The PDK used here is IHP SG13G2 with a modified .lib file: the timing, capacitance and power values were changed, while the .lef, .gds and wire RC files are unchanged. All results below are for the modified .lib, and differ from what the original PDK gives.

$ cat config.mk
export PLATFORM = ihp-sg13g2
export DESIGN_NAME = req_pending_latch
export DESIGN_NICKNAME = d
export VERILOG_FILES = /design/src/rtl/req_pending_latch.sv
export SDC_FILE = /design/constraint.sdc
export NUM_CORES = 1
export LEC_CHECK = 0
export BUFFER_PORTS_ARGS = -buffer_cell sg13g2_buf_2
export CAP_MARGIN = 25
export CORE_MARGIN = 22
export CORE_UTILIZATION = 60
export DETAILED_ROUTE_END_ITERATION = 7
export LIB_FILES = /design/modified/sg13g2_stdcell_typ_1p20V_25C.lib
export PLACE_DENSITY = 0.87
export SKIP_LAST_GASP = 1
export SLEW_MARGIN = 20
export SYNTH_ARGS = -nofsm -noshare
export SYNTH_HDL_FRONTEND = slang
export SYNTH_SLANG_ARGS = --single-unit
$ cat constraint.sdc
create_clock -name i_clk -period 5.1 [get_ports i_clk]
set_input_delay 0.51 -clock i_clk [delete_from_list [all_inputs] [get_ports i_clk]]
set_output_delay 0.51 -clock i_clk [all_outputs]
set_load 0.1 [all_outputs]
$ cat src/rtl/req_pending_latch.sv
// Sticky request latch feeding a priority encoder; grant registered under valid/ready, served bit retired.
// Latency: req_in -> pend_req next cycle -> gnt_valid the cycle after; grant held while gnt_ready is low.
module req_pending_latch #(
   parameter int N    = 8,
   parameter int IDXW = $clog2(N),
   parameter int CNTW = 8
) (
   input  logic            i_clk,
   input  logic            i_rst_n,
   input  logic            i_flush,
   input  logic [N-1:0]    i_req_in,
   output logic [N-1:0]    o_pend_req,
   input  logic [IDXW-1:0] i_enc_in,
   input  logic            i_enc_valid,
   output logic            o_gnt_valid,
   output logic [IDXW-1:0] o_gnt_idx,
   input  logic            i_gnt_ready,
   output logic            o_busy,
   output logic [CNTW-1:0] o_drop_cnt,
   output logic            o_err
);

   localparam int            PCW  = $clog2(N + 1);
   localparam int            SW   = ((CNTW > PCW) ? CNTW : PCW) + 1;
   localparam logic [IDXW:0] LP_N = (IDXW + 1)'(N);

   typedef enum logic {
      S_IDLE = 1'b0,
      S_HOLD = 1'b1
   } state_t;

   state_t          r_state;
   logic [N-1:0]    r_pend;
   logic            r_gnt_vld;
   logic [IDXW-1:0] r_gnt_idx;
   logic [CNTW-1:0] r_drop_cnt;
   logic            r_err;

   logic            w_handshake;
   logic            w_window;
   logic            w_in_range;
   logic            w_is_pend;
   logic            w_capture;
   logic            w_bad_enc;
   logic [N-1:0]    w_clr;
   logic [N-1:0]    w_kept;
   logic [N-1:0]    w_drop_vec;
   logic [N-1:0]    w_pend_nxt;
   logic [PCW-1:0]  w_drop_num;
   logic [SW-1:0]   w_drop_sum;
   logic [CNTW-1:0] w_drop_nxt;

   // The encoder result may only be taken when the grant register is free or being emptied.
   assign w_handshake = r_gnt_vld & i_gnt_ready;
   assign w_window    = (r_state == S_IDLE) | w_handshake;
   assign w_in_range  = ({1'b0, i_enc_in} < LP_N);
   assign w_is_pend   = w_in_range & r_pend[i_enc_in];
   assign w_capture   = i_enc_valid & w_is_pend & w_window;
   assign w_bad_enc   = i_enc_valid & ~w_is_pend & w_window;

   assign w_clr      = w_capture ? (N'(1) << i_enc_in) : '0;
   assign w_kept     = r_pend & ~w_clr;
   assign w_drop_vec = i_req_in & w_kept;
   assign w_pend_nxt = w_kept | i_req_in;

   always_comb begin
      w_drop_num = '0;
      for (int b = 0; b < N; b++) begin
         w_drop_num = w_drop_num + PCW'(w_drop_vec[b]);
      end
   end

   assign w_drop_sum = SW'(r_drop_cnt) + SW'(w_drop_num);
   assign w_drop_nxt = (|w_drop_sum[SW-1:CNTW]) ? {CNTW{1'b1}} : w_drop_sum[CNTW-1:0];

   always_ff @(posedge i_clk or negedge i_rst_n) begin
      if (!i_rst_n) begin
         r_pend     <= '0;
         r_drop_cnt <= '0;
         r_err      <= 1'b0;
      end else if (i_flush) begin
         r_pend     <= '0;
         r_drop_cnt <= '0;
         r_err      <= 1'b0;
      end else begin
         r_pend     <= w_pend_nxt;
         r_drop_cnt <= w_drop_nxt;
         if (w_bad_enc) begin
            r_err <= 1'b1;
         end
      end
   end

   // Flush keeps the last granted index so downstream debug still sees it.
   always_ff @(posedge i_clk or negedge i_rst_n) begin
      if (!i_rst_n) begin
         r_state   <= S_IDLE;
         r_gnt_vld <= 1'b0;
         r_gnt_idx <= '0;
      end else if (i_flush) begin
         r_state   <= S_IDLE;
         r_gnt_vld <= 1'b0;
      end else begin
         case (r_state)
            S_IDLE: begin
               if (w_capture) begin
                  r_state   <= S_HOLD;
                  r_gnt_vld <= 1'b1;
                  r_gnt_idx <= i_enc_in;
               end
            end
            S_HOLD: begin
               if (w_handshake) begin
                  if (w_capture) begin
                     r_gnt_idx <= i_enc_in;
                  end else begin
                     r_state   <= S_IDLE;
                     r_gnt_vld <= 1'b0;
                  end
               end
            end
            default: begin
               r_state   <= S_IDLE;
               r_gnt_vld <= 1'b0;
            end
         endcase
      end
   end

   assign o_pend_req  = r_pend;
   assign o_gnt_valid = r_gnt_vld;
   assign o_gnt_idx   = r_gnt_idx;
   assign o_busy      = (|r_pend) | r_gnt_vld;
   assign o_drop_cnt  = r_drop_cnt;
   assign o_err       = r_err;

endmodule

$ cat ihp-sg13g2_excerpts/config.mk
# Excerpt of ihp-sg13g2/config.mk
# A value set with ?= is a default, which the design's own settings replace.
export DONT_USE_CELLS += \
sg13g2_lgcp_1 \
sg13g2_sighold \
sg13g2_slgcp_1 \
sg13g2_dfrbp_2
export MIN_ROUTING_LAYER    ?= Metal2
export MAX_ROUTING_LAYER    ?= Metal5
$ cat ihp-sg13g2_excerpts/tech.lef
# Excerpt of ihp-sg13g2/lef/sg13g2_tech.lef
LAYER Metal2
  TYPE ROUTING ;
  DIRECTION VERTICAL ;
  PITCH 0.48 ;
  WIDTH 0.20 ;
END Metal2
LAYER Metal3
  TYPE ROUTING ;
  DIRECTION HORIZONTAL ;
  PITCH 0.42 ;
  WIDTH 0.20 ;
END Metal3
LAYER Metal4
  TYPE ROUTING ;
  DIRECTION VERTICAL ;
  PITCH 0.48 ;
  WIDTH 0.20 ;
END Metal4
LAYER Metal5
  TYPE ROUTING ;
  DIRECTION HORIZONTAL ;
  PITCH 0.42 ;
  WIDTH 0.20 ;
END Metal5
# Excerpt of ihp-sg13g2/lef/sg13g2_stdcell.lef
SITE CoreSite
  CLASS CORE ;
  SIZE 0.48 BY 3.78 ;
END CoreSite
$ cat ihp-sg13g2_excerpts/setRC.tcl
# Excerpt of ihp-sg13g2/setRC.tcl
# Resistance in kohm and capacitance in pF, per um of wire. Final timing uses extracted values instead.
set_layer_rc -layer Metal2 -resistance 2.53519E-03 -capacitance 1.69121E-04
set_layer_rc -layer Metal3 -resistance 1.54329E-03 -capacitance 1.82832E-04
set_layer_rc -layer Metal4 -resistance 6.31424E-04 -capacitance 1.66454E-04
set_layer_rc -layer Metal5 -resistance 6.84051E-04 -capacitance 8.57431E-05
set_wire_rc -signal -resistance 2.07259E-03 -capacitance 1.73072E-04
set_wire_rc -clock -resistance 2.48603E-03 -capacitance 1.44812E-04
$ cat ihp-sg13g2_excerpts/modified/cells.lib
/* Modified .lib (not the original IHP SG13G2 values) */
/* Excerpt of the modified library that the flow read. Cells: for some kinds of gate, the type with
   the most total area after synthesis of the first run. It also covers part of the worst setup path
   after layout of the first run. Some of that path's arcs have their delay table, with only the
   index points near the path's slews and loads. Where several tables fit an arc's edges, the
   slowest sets its delay; tables that set no delay on this path are left out. Further tables are
   examples, with their first few index points only. Everything else is left out. */
/* /design/modified/sg13g2_stdcell_typ_1p20V_25C.lib (modified) */
library (sg13g2_stdcell_typ_1p20V_25C) {
  delay_model : table_lookup;
  capacitive_load_unit (1,pf);
  leakage_power_unit : "1pW";
  time_unit : "1ns";
  voltage_unit : "1V";
  nom_voltage : 1.2;
  power_lut_template (POWER_7x7ds1) {
    variable_1 : input_transition_time;
    variable_2 : total_output_net_capacitance;
  }
  lu_table_template (TIMING_DELAY_7x7ds1) {
    variable_1 : input_net_transition;
    variable_2 : total_output_net_capacitance;
  }
  power_lut_template (passive_POWER_7x1ds1) {
    variable_1 : input_transition_time;
  }
  cell (sg13g2_a21oi_1) {
    area : 9.072;
    cell_leakage_power : 258.718;
    pin (Y) {
      direction : "output";
      function : "!((A1*A2)+B1)";
      max_capacitance : 0.3;
    }
    pin (A1) {
      direction : "input";
      capacitance : 0.00316462;
    }
    pin (A2) {
      direction : "input";
      capacitance : 0.00320196;
    }
    pin (B1) {
      direction : "input";
      capacitance : 0.0030222;
    }
  }
  cell (sg13g2_a221oi_1) {
    area : 14.5152;
    pin (Y) {
      direction : "output";
      function : "!((A1*A2)+(B1*B2)+C1)";
      max_capacitance : 0.3;
      timing () {
        related_pin : "B2";
        timing_sense : negative_unate;
        timing_type : combinational;
        when : "(A1 * !A2 * B1 * !C1)";
        cell_rise (TIMING_DELAY_7x7ds1) {
          index_1 ("0.0186, 0.0966");
          index_2 ("0.001, 0.0234");
          values ( \
            "0.100896, 0.288486", \
            "0.128091, 0.317335" \
          );
        }
      }
    }
    pin (A1) {
      direction : "input";
      capacitance : 0.00311488;
    }
    pin (A2) {
      direction : "input";
      capacitance : 0.00315259;
    }
    pin (B1) {
      direction : "input";
      capacitance : 0.00307076;
    }
    pin (B2) {
      direction : "input";
      capacitance : 0.00317162;
    }
    pin (C1) {
      direction : "input";
      capacitance : 0.0029987;
    }
  }
  cell (sg13g2_and2_1) {
    area : 9.072;
    cell_leakage_power : 155.499;
    pin (X) {
      direction : "output";
      function : "(A*B)";
      max_capacitance : 0.3;
      timing () {
        related_pin : "A";
        timing_sense : positive_unate;
        timing_type : combinational;
        cell_rise (TIMING_DELAY_7x7ds1) {
          index_1 ("0.0186, 0.0966, 0.174");
          index_2 ("0.001, 0.0234, 0.039");
          values ( \
            "0.0729272, 0.14859, 0.196664", \
            "0.108336, 0.18507, 0.233059", \
            "0.131572, 0.209215, 0.257453" \
          );
        }
      }
    }
    pin (A) {
      direction : "input";
      capacitance : 0.00274596;
    }
    pin (B) {
      direction : "input";
      capacitance : 0.00273901;
    }
  }
  cell (sg13g2_buf_1) {
    area : 7.2576;
    pin (X) {
      direction : "output";
      function : "A";
      max_capacitance : 0.3;
      timing () {
        related_pin : "A";
        timing_sense : positive_unate;
        timing_type : combinational;
        cell_rise (TIMING_DELAY_7x7ds1) {
          index_1 ("0.0186, 0.0966, 0.174, 0.3294");
          index_2 ("0.001, 0.0234, 0.039, 0.0648");
          values ( \
            "0.0661022, 0.153369, 0.211325, 0.306989", \
            "0.110356, 0.198473, 0.256524, 0.352038", \
            "0.138038, 0.227136, 0.285076, 0.380751", \
            "0.176768, 0.269596, 0.327427, 0.42267" \
          );
        }
      }
    }
    pin (A) {
      direction : "input";
      capacitance : 0.00271607;
    }
  }
  cell (sg13g2_buf_16) {
    area : 45.36;
    cell_leakage_power : 2424.43;
    pin (X) {
      direction : "output";
      function : "A";
      max_capacitance : 4.8;
    }
    pin (A) {
      direction : "input";
      capacitance : 0.0204599;
    }
  }
  cell (sg13g2_dfrbpq_1) {
    area : 48.9888;
    cell_leakage_power : 627.935;
    pin (Q) {
      direction : "output";
      function : "IQ";
      max_capacitance : 0.3;
      timing () {
        related_pin : "CLK";
        timing_sense : non_unate;
        timing_type : rising_edge;
        cell_rise (TIMING_DELAY_7x7ds1) {
          index_1 ("0.0186, 0.0966, 0.174");
          index_2 ("0.001, 0.0234, 0.039");
          values ( \
            "0.142244, 0.201616, 0.241034", \
            "0.176434, 0.236329, 0.275852", \
            "0.199792, 0.259578, 0.299091" \
          );
        }
      }
    }
    pin (CLK) {
      direction : "input";
      capacitance : 0.00265889;
      internal_power () {
        rise_power (passive_POWER_7x1ds1) {
          index_1 ("0.0186, 0.0966, 0.174");
          values ( \
            "0.00872697, 0.0084218, 0.00844265" \
          );
        }
      }
    }
    pin (D) {
      direction : "input";
      capacitance : 0.00136284;
    }
    pin (RESET_B) {
      direction : "input";
      capacitance : 0.00488319;
    }
    ff (IQ,IQN) {
      clear : "RESET_B'";
      clocked_on : "CLK";
      next_state : "D";
    }
  }
  cell (sg13g2_inv_1) {
    area : 5.4432;
    cell_leakage_power : 127.896;
    pin (Y) {
      direction : "output";
      function : "!(A)";
      max_capacitance : 0.3;
      timing () {
        related_pin : "A";
        timing_sense : negative_unate;
        timing_type : combinational;
        cell_rise (TIMING_DELAY_7x7ds1) {
          index_1 ("0.0186, 0.0966, 0.174");
          index_2 ("0.001, 0.0234");
          values ( \
            "0.0224155, 0.0925376", \
            "0.0434184, 0.138843", \
            "0.0539106, 0.175523" \
          );
        }
      }
    }
    pin (A) {
      direction : "input";
      capacitance : 0.0026954;
    }
  }
  cell (sg13g2_mux2_2) {
    area : 19.9584;
    pin (X) {
      direction : "output";
      function : "(!S*A0)+(S*A1)";
      max_capacitance : 0.6;
      timing () {
        related_pin : "A1";
        timing_sense : positive_unate;
        timing_type : combinational;
        cell_fall (TIMING_DELAY_7x7ds1) {
          index_1 ("0.0186, 0.0966");
          index_2 ("0.001, 0.0468");
          values ( \
            "0.137003, 0.240564", \
            "0.175851, 0.27982" \
          );
        }
      }
    }
    pin (A0) {
      direction : "input";
      capacitance : 0.00307701;
    }
    pin (A1) {
      direction : "input";
      capacitance : 0.00319155;
    }
    pin (S) {
      direction : "input";
      capacitance : 0.00559682;
    }
  }
  cell (sg13g2_mux4_1) {
    area : 38.1024;
    cell_leakage_power : 795.107;
    pin (X) {
      direction : "output";
      function : "(A0*(!S0*!S1))+(A1*(S0*!S1))+(A2*(!S0*S1))+(A3*(S0*S1))";
      max_capacitance : 0.3;
    }
    pin (A0) {
      direction : "input";
      capacitance : 0.00308846;
    }
    pin (A1) {
      direction : "input";
      capacitance : 0.00306331;
    }
    pin (A2) {
      direction : "input";
      capacitance : 0.00308697;
    }
    pin (A3) {
      direction : "input";
      capacitance : 0.00315552;
    }
    pin (S0) {
      direction : "input";
      capacitance : 0.00915615;
    }
    pin (S1) {
      direction : "input";
      capacitance : 0.00557004;
    }
  }
  cell (sg13g2_nand2_1) {
    area : 7.2576;
    cell_leakage_power : 97.4947;
    pin (Y) {
      direction : "output";
      function : "!(A*B)";
      max_capacitance : 0.3;
      timing () {
        related_pin : "B";
        timing_sense : negative_unate;
        timing_type : combinational;
        cell_fall (TIMING_DELAY_7x7ds1) {
          index_1 ("0.0186, 0.0966");
          index_2 ("0.001, 0.0234");
          values ( \
            "0.0347103, 0.126893", \
            "0.0590975, 0.163409" \
          );
        }
      }
      internal_power () {
        related_pin : "B";
        rise_power (POWER_7x7ds1) {
          index_1 ("0.0186, 0.0966, 0.174");
          index_2 ("0.001, 0.0234");
          values ( \
            "0.00113171, 0.00121731", \
            "0.0010432, 0.00113833", \
            "0.0011107, 0.00110255" \
          );
        }
      }
    }
    pin (A) {
      direction : "input";
      capacitance : 0.00294365;
    }
    pin (B) {
      direction : "input";
      capacitance : 0.00303768;
    }
  }
  cell (sg13g2_nor2_1) {
    area : 7.2576;
    cell_leakage_power : 101.996;
    pin (Y) {
      direction : "output";
      function : "!(A+B)";
      max_capacitance : 0.3;
      internal_power () {
        related_pin : "B";
        rise_power (POWER_7x7ds1) {
          index_1 ("0.0186, 0.0966, 0.174");
          index_2 ("0.001, 0.0234");
          values ( \
            "0.00201821, 0.00239569", \
            "0.00194284, 0.00216684", \
            "0.00208206, 0.00214686" \
          );
        }
      }
    }
    pin (A) {
      direction : "input";
      capacitance : 0.00316231;
    }
    pin (B) {
      direction : "input";
      capacitance : 0.00303582;
    }
  }
  cell (sg13g2_nor2_2) {
    area : 10.8864;
    pin (Y) {
      direction : "output";
      function : "!(A+B)";
      max_capacitance : 0.3;
      timing () {
        related_pin : "A";
        timing_sense : negative_unate;
        timing_type : combinational;
        cell_fall (TIMING_DELAY_7x7ds1) {
          index_1 ("0.0966, 0.174");
          index_2 ("0.001, 0.0234");
          values ( \
            "0.058179, 0.10944", \
            "0.0750758, 0.142548" \
          );
        }
      }
    }
    pin (A) {
      direction : "input";
      capacitance : 0.00603545;
    }
    pin (B) {
      direction : "input";
      capacitance : 0.00582849;
    }
  }
  cell (sg13g2_o21ai_1) {
    area : 9.072;
    cell_leakage_power : 163.366;
    pin (Y) {
      direction : "output";
      function : "!((A1+A2)*B1)";
      max_capacitance : 0.3;
      timing () {
        related_pin : "A1";
        timing_sense : negative_unate;
        timing_type : combinational;
        cell_rise (TIMING_DELAY_7x7ds1) {
          index_1 ("0.0186, 0.0966, 0.174");
          index_2 ("0.001, 0.0234, 0.039");
          values ( \
            "0.062831, 0.210209, 0.311125", \
            "0.0896274, 0.24067, 0.341852", \
            "0.107051, 0.266739, 0.368291" \
          );
        }
      }
    }
    pin (A1) {
      direction : "input";
      capacitance : 0.00401214;
    }
    pin (A2) {
      direction : "input";
      capacitance : 0.00397531;
    }
    pin (B1) {
      direction : "input";
      capacitance : 0.00381946;
    }
  }
  cell (sg13g2_or4_2) {
    area : 16.3296;
    cell_leakage_power : 248.324;
    pin (X) {
      direction : "output";
      function : "(A+B+C+D)";
      max_capacitance : 0.6;
      timing () {
        related_pin : "B";
        timing_sense : positive_unate;
        timing_type : combinational;
        cell_rise (TIMING_DELAY_7x7ds1) {
          index_1 ("0.174, 0.3294, 0.6408");
          index_2 ("0.001, 0.0468, 0.078");
          values ( \
            "0.201241, 0.302508, 0.360364", \
            "0.263508, 0.37064, 0.428665", \
            "0.352837, 0.471119, 0.528492" \
          );
        }
      }
    }
    pin (A) {
      direction : "input";
      capacitance : 0.00349237;
    }
    pin (B) {
      direction : "input";
      capacitance : 0.00339338;
    }
    pin (C) {
      direction : "input";
      capacitance : 0.00335036;
    }
    pin (D) {
      direction : "input";
      capacitance : 0.00323416;
    }
  }
  cell (sg13g2_xnor2_1) {
    area : 14.5152;
    cell_leakage_power : 202.558;
    pin (Y) {
      direction : "output";
      function : "!(A^B)";
      max_capacitance : 0.3;
      timing () {
        related_pin : "A";
        timing_sense : non_unate;
        timing_type : combinational;
        cell_rise (TIMING_DELAY_7x7ds1) {
          index_1 ("0.0186, 0.0966, 0.174");
          index_2 ("0.001, 0.0234");
          values ( \
            "0.0429729, 0.147268", \
            "0.0647309, 0.172681", \
            "0.0782473, 0.19463" \
          );
        }
      }
    }
    pin (A) {
      direction : "input";
      capacitance : 0.00556557;
    }
    pin (B) {
      direction : "input";
      capacitance : 0.00503743;
    }
  }
}
Results with the modified .lib:
Yosys cells after proc, flatten, opt, wreduce, memory -nomap -nowiden
Cells that the tools add are included.
- add/subtract/negate cells: 8
- magnitude comparators: 1
- eq/ne operators: 4
- shifts and indexed selects: 1
- multiplexer cells: 20
- bitwise gates (word level): 14
- reduce and logical (&&, ||, !) cells: 4
- operators with widths (kind ; number):
    8-bit two-way mux ; 4
    4-bit by 1-bit adder with 4-bit output ; 4
    8-bit AND ; 2
    1-bit two-way mux ; 10
    8-bit by 4-bit adder with 9-bit output ; 1
    8-bit inverter ; 1
    8-bit bitwise OR ; 1
    8-bit OR reduction ; 1
    1-bit by 3-bit left shift with 8-bit output (first input constant) ; 1
    3-bit two-way mux ; 2
    3-bit inequality test (second input constant) ; 2
    3-bit one-hot mux with 2 select lines ; 1
    1-bit AND ; 5
    3-bit by 1-bit adder with 4-bit output ; 1
    3-bit by 4-bit less-than comparator with 1-bit output (second input constant) ; 1
    1-bit one-hot mux with 2 select lines ; 2
    2-bit by 1-bit adder with 3-bit output ; 1
    1-bit binary-select mux with 3-bit select ; 1
    3-bit by 2-bit inequality test with 1-bit output (second input constant) ; 1
    1-bit inverter ; 3
    3-bit AND reduction ; 1
    1-bit by 1-bit adder with 2-bit output ; 1
    2-bit by 1-bit inequality test with 1-bit output (second input constant) ; 1
    1-bit bitwise OR ; 2
    2 further kinds ; 2
- flip-flop bits (word level): 22
- input port bits: 16
- output and inout bits: 22

Longest topological paths before layout
Gate-level depths: netlist of the first run.
- depth in word-level cells: 18
- depth in mapped cells: 15
- depth with buffers taken out: 12

Worst setup path after synthesis of the first run
OpenSTA, ideal clock, no wires.
- path kind: input to register
- from: in i_enc_in[0]
- to: reg r_drop_cnt[2] (netlist: o_drop_cnt[2])
- arrival time: 2.622 ns
- setup slack: 2.363 ns
- stages on the path: 14
- path buffers: 2
- path through: buf_16 -> mux4_1 -> mux2_2 -> nand4_1 -> nor2_2 -> nor4_2 -> and2_1 -> mux2_2 -> a221oi_1 -> a221oi_1 -> a221oi_1 -> buf_4 -> or4_2 -> o21ai_1
- longest elaborated chain between the ends: 18
- ends and longest elaborated chain (what ; RTL line ; text):
    start, declared ; 13 ; input logic [IDXW-1:0] i_enc_in,
    1-bit binary-select mux with 3-bit select ; 57 ; assign w_is_pend = w_in_range & r_pend[i_enc_in];
    1-bit two-way mux (not written as such) ; 57 ;
    1-bit AND (2 in series) ; 58 ; assign w_capture = i_enc_valid & w_is_pend & w_window;
    8-bit two-way mux * ; 61 ; assign w_clr = w_capture ? (N'(1) << i_enc_in) : '0;
    8-bit inverter * ; 62 ; assign w_kept = r_pend & ~w_clr;
    8-bit AND * ; 62 ;
    8-bit AND * ; 63 ; assign w_drop_vec = i_req_in & w_kept;
    1-bit by 1-bit adder with 2-bit output ; 69 ; w_drop_num = w_drop_num + PCW'(w_drop_vec[b]);
    2-bit by 1-bit adder with 3-bit output ; 69 ;
    3-bit by 1-bit adder with 4-bit output ; 69 ;
    4-bit by 1-bit adder with 4-bit output (3 in series) ; 69 ;
    4-bit by 1-bit adder with 4-bit output * ; 69 ;
    8-bit by 4-bit adder with 9-bit output * ; 73 ; assign w_drop_sum = SW'(r_drop_cnt) + SW'(w_drop_num);
    8-bit two-way mux * ; 74 ; assign w_drop_nxt = (|w_drop_sum[SW-1:CNTW]) ? {CNTW{1'b1}} : w_drop_sum[CNTW-1:0];
    8-bit two-way mux * ; 81 ; end else if (i_flush) begin
    end signal, assigned ; 87 ; r_drop_cnt <= w_drop_nxt;
    end, declared ; 36 ; logic [CNTW-1:0] r_drop_cnt;
Every way passes the cells marked *; elsewhere a longest branch is shown, timed or not. The select of a mux whose other input is x is not followed.
A chain may end at the register's enable or synchronous reset.

Worst setup path in the final report of the first run
- from: in i_enc_in[0]
- to: reg r_drop_cnt[6] (netlist: o_drop_cnt[6])
The elaborated chain is that of the path after synthesis.

Use of the excerpt's cells after synthesis of the first run
- cells by type (cell type ; number ; total area (um2)):
    dfrbpq_1 ; 22 ; 1077.8
    nand2_1 ; 26 ; 188.7
    nor2_1 ; 25 ; 181.4
    o21ai_1 ; 19 ; 172.4
    a21oi_1 ; 18 ; 163.3
    xnor2_1 ; 9 ; 130.6
    inv_1 ; 16 ; 87.1
    mux4_1 ; 2 ; 76.2
    a221oi_1 ; 5 ; 72.6
    and2_1 ; 5 ; 45.4
    buf_16 ; 1 ; 45.4
    mux2_2 ; 2 ; 39.9
    or4_2 ; 2 ; 32.7
    nor2_2 ; 1 ; 10.9
    buf_1 ; 1 ; 7.3
    other types (17) ; 45 ; 502.6
    all cells ; 199 ; 2834.1

Slew, load and delay along the final worst setup path of the first run
Extracted parasitics: loads include the wires, and delays are computed at the effective capacitance, not at the whole load.
- path kind: input to register
- arrival at the input port: 0.5100 ns
- arcs (cell type ; timing arc ; transitions ; input wire delay (ns) ; input slew (ns) ; output load (pF) ; cell delay (ns)):
    buf_2 ; A -> X ; rise -> rise ; 0.0000 ; 0.0001 ; 0.0260 ; 0.1133
    buf_1 ; A -> X ; rise -> rise ; 0.0002 ; 0.0821 ; 0.0361 ; 0.2370
    mux4_1 ; S0 -> X ; rise -> fall ; 0.0006 ; 0.2029 ; 0.0053 ; 0.3299
    mux2_2 ; A1 -> X ; fall -> fall ; 0.0000 ; 0.0545 ; 0.0272 ; 0.2140
    nand4_1 ; D -> Y ; fall -> rise ; 0.0002 ; 0.0857 ; 0.0166 ; 0.1141
    nor2_2 ; A -> Y ; rise -> fall ; 0.0001 ; 0.0985 ; 0.0076 ; 0.0739
    nor4_2 ; A -> Y ; fall -> rise ; 0.0000 ; 0.0446 ; 0.0154 ; 0.2450
    a21oi_1 ; B1 -> Y ; rise -> fall ; 0.0002 ; 0.2186 ; 0.0053 ; 0.0762
    mux2_2 ; A0 -> X ; fall -> fall ; 0.0001 ; 0.0655 ; 0.0171 ; 0.1969
    a221oi_1 ; B2 -> Y ; fall -> rise ; 0.0002 ; 0.0657 ; 0.0145 ; 0.2310
    a221oi_1 ; B2 -> Y ; rise -> fall ; 0.0002 ; 0.2254 ; 0.0079 ; 0.1387
    a221oi_1 ; A2 -> Y ; fall -> rise ; 0.0001 ; 0.1220 ; 0.0116 ; 0.2357
    buf_1 ; A -> X ; rise -> rise ; 0.0002 ; 0.1945 ; 0.0410 ; 0.2979
    or4_2 ; B -> X ; rise -> rise ; 0.0004 ; 0.2296 ; 0.0046 ; 0.2315
    nand2_1 ; B -> Y ; rise -> fall ; 0.0000 ; 0.0439 ; 0.0030 ; 0.0514
- arrival time: 3.2990 ns
- data required time: 5.2798 ns
- setup slack: 1.9807 ns

Results with the modified .lib:
==> impl_results.md, run 1 <==
- Maximum capacitance violations: 0
- RD Place Congestion: 0.4938
- TritonCTS Buffers: 5
- Wirelength per Cell: 24.31 um
- Fin nets: 260
- Die area: 12710 um2
- Cell with the most instances after synthesis: nand2_1
- Clk Latency, worst-skew pair: 0.27 ns
- Crit path largest cell delay: 0.33 ns
- Top cells by area in the synthesized netlist: dfrbpq_1 38%, nand2_1 6.7%, nor2_1 6.4%
- DR vias: 1527
- Setup violators final: 0
- # fillers: 245
- TritonCTS Sinks: 22
- Tap cells: 0
- Most instantiated cells after synthesis: 26 x nand2_1, 25 x nor2_1, 22 x dfrbpq_1
- Pwr Total: 0.4614 mW
- Hold Buf Count CTS: 0
- Chip Width: 112.7 um
- Hold_ws: 0.2811 ns
- Total wire length after detailed routing: 5932 um
- Drt via density: 6.258
- Flop2flop setup slack: 2.42 ns
- Worst endpoint required time: 5.28 ns
- Hold Path Depth: 2
- Overall die height: 112.7 um
- Area Overhead vs Synth: 12.29%
- Critical Path Slowest Stage Cell: mux4_1
- Startpoint types: primary input
- Antenna violations before repair: 0
- Synthesized net count: 215
- IO Pins: 38
- Worst-case reg-to-reg path depth: 13
- Post-synthesis register bit count: 22
- Clk slew on worst S/H paths: 0.08 ns
- Reg area: 1078 um2
- Area of the core: 4670 um2
- Total number of H-tree levels: 2
- Skew final: 0.007914 ns
- Final antenna-violating net count: 0
- Crit Path Max Fanout: 8
- Buffers and inverters on the worst path: 3
- First-pass iteration count of the detailed router: 4
- Power density cells: 145.0 nW/um2
- Max transition margin: 0.8776
- Post-CTS Resized: 0
- Diode count: 0
- Post-DP HPWL: 4978 um
- Max-fanout violation count: 0
- Period utilization: 0.6116
- Peak VDD IR: 1.328 mV
- WHS Endpoint: o_gnt_idx[1]
- Vias in the first global route: 1549
- Yosys top cell by area: dfrbpq_1
- Cell count after synthesis: 199
- Crit end category: flip-flop
- Largest net degree at the start of global routing: 9
- Share of cells above drive strength 1: 0.2049
- Crit-path cells: buf_2 > buf_1 > mux4_1 > mux2_2 > nand4_1 > nor2_2 > nor4_2 > a21oi_1 > mux2_2 > a221oi_1 > a221oi_1 > a221oi_1 > buf_1 > or4_2 > nand2_1
- Hold Startpoint: o_gnt_idx[1]
- Setup TNS: 0 ns
- Hold/Removal Path Class: reg2reg
- Fin. Hold Viols: 0
- Clk buf depth: 2
- Grt ovf: 0
- Tot GR Track Use: 0.06699
- Clock Tree Root: buf_2
- Seq/Total Area, Yosys: 0.3803
- Synthesized area: 2834 um2
- Worst slew pin tran: 0.3070 ns
- Rows: 18
- Pleak: 192.5 nW
- Port Buf Inserts: 37
- RSZ-0062 raised after global routing: false
- Setup bufs post-CTS: 0
- RR Endpoint: o_drop_cnt[6]
- CTS tree: done
- Initial core utilization: 0.6068
- Fmax: 320.6 MHz
- Synth cell types: 32
- Crit Reg-Reg Startpoint: o_pend_req[5]
- Syn avg cell area: 14.24 um2
- Slew Limit Fails: 0
- Top cell type's share of synthesized area: 0.3803
- Top FF cell, synth: dfrbpq_1
- Multi-input logic area: 1579 um2
- First-pass GRT wire length: 9504 um
- CP most frequent cell: a221oi_1
- WS Path Type: in2reg
- DR DRC count: 0
- Status: finished, final reports clean
- Minimum clock period: 3.119 ns
- YS warnings: 1
- Crit path max-delay family: multiplexers
- DRT iter0 DRCs: 107
- Critical Path AT: 3.30 ns
[worst register-to-register path, stage by stage, from the launching register on]
cell and delay (ns):
dfrbpq_1 0.23, mux4_1 0.25, mux2_2 0.21, nand4_1 0.11
nor2_2 0.07, nor4_2 0.25, a21oi_1 0.08, mux2_2 0.20
a221oi_1 0.23, a221oi_1 0.14, a221oi_1 0.24, buf_1 0.30
or4_2 0.23, nand2_1 0.05
[report_power, final]
part	internal, mW	switching, mW	total, mW
combinational	0.0462	0.144	0.190
sequential	0.205	0.0149	0.220
clock	0.0169	0.0348	0.0518
total	0.268	0.193	0.461
[stage by stage]
| step | instance area [um2] | setup WS [ns] | cells | util |
|---|---|---|---|---|
| 2_1_floorplan | 2834 | 2.363 | 199 | - |
| 3_3_place_gp | 3123 | 1.921 | 237 | 0.6686 |
| 3_5_place_dp | 3123 | 1.714 | 237 | 0.6686 |
| 4_1_cts | 3182 | 2.024 | 244 | 0.6814 |
| 5_1_grt | 3182 | 1.843 | 244 | 0.6814 |
| 6_report | 3182 | 1.981 | 244 | 0.6814 |
[flip-flops by register name, indices dropped and copies added (netlist names)]
register / flops
r_state: 1
o_gnt_valid: 1
o_pend_req: 8
o_err: 1
o_drop_cnt: 8
o_gnt_idx: 3
[cell usage in the layout (no fill, tap or decap), drive strengths merged, types with 3 or more instances in the layout]
cell type,count
buf,50
xor2,3
nor2b,3
or4,3
o21ai,19
nor2,26
nand3,9
nand4,5
dfrbpq,22
nor4,4
a21oi,19
or2,3
and2,5
inv,16
nor3,4
a221oi,5
nand2,26
xnor2,9
a21o,4
[worst max-delay path by stage]
stage	startpoint	to	slack (ns)	cells past startpoint
after detailed placement	i_enc_in[0]	o_drop_cnt[6]	1.71	15
after global placement	i_enc_in[0]	o_drop_cnt[6]	1.92	15
final	i_enc_in[0]	o_drop_cnt[6]	1.98	15
after CTS	i_enc_in[0]	o_drop_cnt[6]	2.02	15
after global routing	i_enc_in[0]	o_drop_cnt[6]	1.84	15
after floorplan	i_enc_in[0]	o_drop_cnt[2]	2.36	14
[area by class of cell]
cell class                      count  share of cell area
Clock buffer                        7             0.01881
Inverter                           16             0.02737
Multi-Input combinational cell    156              0.4960
Sequential cell                    22              0.3387
Timing Repair Buffer               43              0.1192
[routing by layer]
layer   up-vias  GRT usage  wire length (um)
Metal5        -          0                 0
Metal4        0          0               139
Metal3       32    0.09454              2469
Metal2      696     0.1859              3323
Metal1      799          -                 -
[cells by family (layout without fill, tap and decap cells)]
| group | Yosys count | in the layout | synth area share |
|---|---|---|---|
| AND/OR/NAND/NOR | 92 | 92 | 0.2836 |
| AO/OA/AOI/OAI | 48 | 48 | 0.1709 |
| flip-flops | 22 | 22 | 0.3803 |
| buffers and inverters | 21 | 66 | 0.06274 |
| XOR/XNOR | 12 | 12 | 0.06146 |
| multiplexers | 4 | 4 | 0.04097 |
Note: power is estimated with default switching activity, not from simulation.
==> inputs of run 2 (changes only) <==
--- a/config.mk
+++ b/config.mk
@@ -8,10 +8,10 @@
 export BUFFER_PORTS_ARGS = -buffer_cell sg13g2_buf_2
 export CAP_MARGIN = 25
 export CORE_MARGIN = 22
-export CORE_UTILIZATION = 60
+export CORE_UTILIZATION = 50
 export DETAILED_ROUTE_END_ITERATION = 7
 export LIB_FILES = /design/modified/sg13g2_stdcell_typ_1p20V_25C.lib
-export PLACE_DENSITY = 0.87
+export PLACE_DENSITY = 0.77
 export SKIP_LAST_GASP = 1
 export SLEW_MARGIN = 20
 export SYNTH_ARGS = -nofsm -noshare
==> constraint.sdc (replaced) <==
create_clock -name i_clk -period 2.6 [get_ports i_clk]
set_input_delay 0.26 -clock i_clk [delete_from_list [all_inputs] [get_ports i_clk]]
set_output_delay 0.26 -clock i_clk [all_outputs]
set_load 0.1 [all_outputs]
Results with the modified .lib:
==> impl_results.md, run 2 (synthesized netlist as in run 1, its figures left out) <==
- Hold_ws: 0.1768 ns
- Most frequent cells in the layout: 37 x buf_2, 26 x nand2_1, 25 x nor2_1, 22 x buf_1, 19 x o21ai_1
- Rows: 19
- DR DRC count: 0
- DRT iter0 DRCs: 108
- Pleak: 258.1 nW
- Hold Buf Count CTS: 0
- Port Buf Inserts: 37
- First-pass GRT wire length: 9727 um
- Max transition margin: 0.8835
- Total number of H-tree levels: 2
- Worst slew pin tran: 0.2921 ns
- First-pass iteration count of the detailed router: 4
- Clk buf depth: 2
- Period utilization: 0.9186
- Antenna violations before repair: 0
- DR vias: 1584
- Final antenna-violating net count: 0
- Critical Path AT: 2.56 ns
- Drt via density: 6.116
- Setup violators final: 0
- Minimum clock period: 2.388 ns
- Total wire length after detailed routing: 5964 um
- Leading cell type in the layout, fill and taps excluded: buf_2
- Largest net degree at the start of global routing: 9
- Post-DP HPWL: 4900 um
- Die area: 14230 um2
- Area Overhead vs Synth: 17.48%
- Post-Place Worst Slack: -0.04114 ns
- RD Place Congestion: 0.4866
- Startpoint types: primary input
- Maximum capacitance violations: 0
- Clk Latency, worst-skew pair: 0.27 ns
- RSZ-0062 raised after global routing: false
- Clock Tree Root: buf_4
- CTS tree: done
- Setup bufs post-CTS: 0
- Fin. Hold Viols: 0
- Status: finished, final reports clean
- Area of the core: 5378 um2
- Vias in the first global route: 1612
- Power density cells: 283.2 nW/um2
- Share of cells above drive strength 1: 0.2201
- Grt ovf: 0
- Worst endpoint required time: 2.77 ns
- Skew final: 0.001569 ns
- Peak VDD IR: 1.991 mV
- Initial core utilization: 0.5270
- TritonCTS Sinks: 22
- Fin nets: 274
- Fmax: 418.7 MHz
- Diode count: 0
- IO Pins: 38
- Max-fanout violation count: 0
- Overall die height: 119.3 um
- Clk slew on worst S/H paths: 0.06 ns
- Final worst setup slack: 0.2116 ns
- Crit Path Max Fanout: 7
- Wirelength per Cell: 23.03 um
- Tap cells: 0
- Pwr Total: 0.9430 mW
- TritonCTS Buffers: 5
- Chip Width: 119.3 um
- WS Path Type: in2reg
- Slew Limit Fails: 0
- Tot GR Track Use: 0.06171
- Crit end category: flip-flop
- Post-CTS Resized: 0
- Hold/Removal Path Class: in2reg
-- run 2: changes by cell type in the layout (fill, tap and decap cells not counted) --
| cell | change |
|---|---|
| buf_1 | +14 |
| dfrbpq_1 | -7 |
| buf_2 | -5 |
| dfrbpq_2 | +7 |
| buf_4 | +5 |
| inv_1 | +1 |
-- run 2: area by class of cell --
class / count / area, um2
fillers: 303 / 2048
multi-input cells: 156 / 1579
flip-flops and latches: 22 / 1090
repair buffers: 57 / 480.8
clock buffers: 7 / 87.09
inverters: 16 / 87.09
clock inverters: 1 / 5.443
-- run 2: worst paths after layout --
path	slack, ns	startpoint	to	cells past startpoint
setup / recovery	0.21	i_enc_in[0]	o_drop_cnt[4]	14
hold / removal	0.18	i_req_in[7]	o_pend_req[7]	3
setup reg to reg	0.21	o_pend_req[7]	o_drop_cnt[4]	13
hold reg to reg	0.27	o_gnt_idx[1]	o_gnt_idx[1]	2
max in group asynchronous	1.73	i_rst_n	o_pend_req[5]	3
min in group asynchronous	0.24	i_rst_n	o_pend_req[3]	1
-- run 2: per-layer routing --
metal / wire length [um] / track usage / up-vias
Metal1: - / - / 833
Metal2: 3154 / 0.1619 / 715
Metal3: 2605 / 0.09365 / 36
Metal4: 205 / 0 / 0
Metal5: 0 / 0 / -
-- run 2: critical path, cell delays in order --
cell and delay [ns]:
buf_2 0.14, mux4_1 0.30, mux2_2 0.20, nand4_1 0.09
nor2_2 0.06, nor4_2 0.23, a21oi_1 0.07, mux2_2 0.19
a221oi_1 0.17, a221oi_1 0.13, a221oi_1 0.24, buf_1 0.28
o21ai_1 0.10, nor2b_1 0.09
-- run 2: through the flow --
| step | std cells | utilization | cell area, um2 | setup TNS, ns |
|---|---|---|---|---|
| 2_1_floorplan | 199 | - | 2847 | 0 |
| 3_3_place_gp | 251 | 0.6019 | 3237 | 0 |
| 3_5_place_dp | 251 | 0.6019 | 3237 | -0.1381 |
| 4_1_cts | 259 | 0.6191 | 3329 | 0 |
| 5_1_grt | 259 | 0.6191 | 3329 | 0 |
| 6_report | 259 | 0.6191 | 3329 | 0 |
-- run 2: report_power, final --
part	switching (mW)	internal [mW]	total, mW
clock	0.0777	0.0575	0.135
combinational	0.277	0.0964	0.373
sequential	0.0281	0.406	0.434
==> inputs of run 3 (changes only) <==
--- a/config.mk
+++ b/config.mk
@@ -5,10 +5,11 @@
 export SDC_FILE = /design/constraint.sdc
 export NUM_CORES = 1
 export LEC_CHECK = 0
+export ABC_AREA = 1
 export BUFFER_PORTS_ARGS = -buffer_cell sg13g2_buf_2
 export CAP_MARGIN = 25
 export CORE_MARGIN = 22
-export CORE_UTILIZATION = 50
+export CORE_UTILIZATION = 48
 export DETAILED_ROUTE_END_ITERATION = 7
 export LIB_FILES = /design/modified/sg13g2_stdcell_typ_1p20V_25C.lib
 export PLACE_DENSITY = 0.77
Results with the modified .lib:
==> impl_results.md, run 3 <==
- Share of cells above drive strength 1: 0.2775
- Slew Limit Fails: 0
- Antenna violations before repair: 0
- DR vias: 1333
- Cell count after synthesis: 167
- Peak VDD IR: 2.533 mV
- Power density cells: 312.2 nW/um2
- Top cells by area in the synthesized netlist: dfrbpq_1 44%, a21oi_1 8.2%, nand3_1 8.2%
- Pleak: 235.2 nW
- RR Endpoint: o_drop_cnt[0]
- Clk buf depth: 2
- Crit Path Max Fanout: 6
- Hold/Removal Path Class: in2reg
- YS warnings: 1
- Total number of H-tree levels: 2
- Yosys top cell by area: dfrbpq_1
- Minimum clock period: 2.419 ns
- Setup violators final: 0
- Hold Buf Count CTS: 0
- Crit Reg-Reg Startpoint: o_pend_req[5]
- Synth cell types: 23
- Clk Latency, worst-skew pair: 0.27 ns
- Setup TNS: 0 ns
- Synthesized net count: 183
- Metal3 routed WL: 2145 um
- Initial core utilization: 0.5034
- Overall die height: 115.2 um
- Fin nets: 243
- Syn avg cell area: 14.57 um2
- Tot GR Track Use: 0.05764
- Fin. Hold Viols: 0
- Worst slew pin tran: 0.2948 ns
- Seq/Total Area, Yosys: 0.4430
- Total wire length after detailed routing: 5175 um
- Critical Path AT: 2.57 ns
- Wirelength per Cell: 22.80 um
- Metal2 Routed Length: 2919 um
- Top cell type's share of synthesized area: 0.4430
- Area Overhead vs Synth: 23.56%
- Top FF cell, synth: dfrbpq_1
- Synthesized area: 2433 um2
- DRT iter0 DRCs: 124
- Maximum capacitance violations: 0
- Tap cells: 0
- Grt ovf: 0
- Drt via density: 5.872
- Post-synthesis register bit count: 22
- Worst endpoint required time: 2.75 ns
- Final antenna-violating net count: 0
- WHS Endpoint: o_pend_req[1]
- Most frequent cells in the layout: 37 x buf_2, 22 x nand3_1, 22 x a21oi_1, 18 x dfrbpq_1, 17 x buf_1
- Vias in the first global route: 1355
- Leading cell type in the layout, fill and taps excluded: buf_2
- Hold Path Depth: 2
- Routed length on Metal4: 111 um
- Worst-case reg-to-reg path depth: 22
- Largest net degree at the start of global routing: 9
- Post-DP HPWL: 4223 um
- Clk slew on worst S/H paths: 0.06 ns
- Die area: 13270 um2
- CTS tree: done
- Max transition margin: 0.8824
- Startpoint types: primary input
- Max-fanout violation count: 0
- TritonCTS Buffers: 5
- Most instantiated cells after synthesis: 22 x a21oi_1, 22 x dfrbpq_1, 22 x nand3_1
- Status: finished, final reports clean
- Diode count: 0
- Flop2flop setup slack: 0.19 ns
- Hold Startpoint: i_flush
- Crit end category: flip-flop
- Chip Width: 115.2 um
- Skew final: 0.005274 ns
- First-pass GRT wire length: 8186 um
- Period utilization: 0.9304
- WS Path Type: in2reg
- Rows: 18
- Pwr Total: 0.9386 mW
- Area of the core: 4834 um2
- First-pass iteration count of the detailed router: 4
- Clock Tree Root: buf_4
- RD Place Congestion: 0.4930
- Fmax: 413.4 MHz
- Port Buf Inserts: 37
- DR DRC count: 0
- IO Pins: 38
- TritonCTS Sinks: 22
## run 3: cell count changes after synthesis, moves of 5 or more
| cell | delta |
|---|---|
| a221oi_1 | -5 |
| nor2_1 | -12 |
| o21ai_1 | -11 |
| nand2_1 | -12 |
| nand3_1 | +13 |
## run 3: critical path, cell delays in order
cell	delay, ns
buf_2	0.13
buf_8	0.14
nand3_1	0.08
nor2b_1	0.11
nand2b_2	0.04
nand2_2	0.06
nor2b_2	0.10
buf_1	0.15
nand4_1	0.14
nand3_1	0.07
inv_1	0.06
xnor2_1	0.10
xnor2_1	0.14
nor2_2	0.08
nor2_1	0.09
xor2_1	0.08
o21ai_1	0.11
nand2_1	0.08
nand2_2	0.05
nand2_2	0.06
a21oi_2	0.09
nand4_1	0.12
buf_4	0.16
a21oi_1	0.07
## run 3: where the power goes
part,switching (mW),internal [mW],total [mW]
combinational,0.274,0.106,0.379
clock,0.0735,0.0562,0.130
sequential,0.0242,0.405,0.429
## run 3: area by class of cell
cell class | instances | area [um2]
clock buffer | 7 | 87.09
timing repair buffer | 55 | 506.2
inverter | 17 | 97.98
multi-input combinational | 126 | 1230
fill | 269 | 1827
sequential | 22 | 1085
## run 3: how the worst max path moves through the flow
stage | start | end | slack [ns] | depth (start not counted)
after floorplan | o_pend_req[1] | o_drop_cnt[0] | 0.02 | 21
after global placement | i_enc_in[0] | o_drop_cnt[0] | 0.009 | 23
after detailed placement | i_enc_in[0] | o_drop_cnt[0] | -0.13 | 23
after CTS | o_gnt_valid | o_drop_cnt[0] | 0.10 | 19
after global routing | i_enc_in[0] | o_drop_cnt[0] | -0.04 | 23
final | i_enc_in[0] | o_drop_cnt[0] | 0.18 | 24
## run 3: what timing repair did
action,in CTS,in global routing
setup buffers,0,5
resized for setup,0,6
endpoints found under the setup margin,0,8
## run 3: stage by stage
step                      worst slack, ns  area [um2]  hold WS (ns)  utilization  instances
after detailed placement          -0.1299        2838        0.2432       0.5871        215
after global routing             -0.03728        3006        0.1501       0.6220        227
after global placement           0.009179        2838        0.2377       0.5871        215
final                              0.1809        3006        0.1532       0.6220        227
after floorplan                   0.02268        2435        0.2281            -        167
after CTS                          0.1019        2925        0.1515       0.6051        222
## run 3: logic make-up after synthesis
family,after synthesis,share of synthesized area
xor gates and xnor gates,16,0.09545
AOI/OAI and AO/OA,32,0.1238
buffers and inverters,19,0.05295
DFF,22,0.4430
and+or+nand+nor,78,0.2849
## run 3: metal layers
layer | vias to the layer above | track usage | part of all wire
Metal5 | - | 0 | 0
Metal4 | 0 | 0 | 0.021
Metal3 | 28 | 0.08586 | 0.41
Metal2 | 605 | 0.1536 | 0.56
Metal1 | 700 | - | -
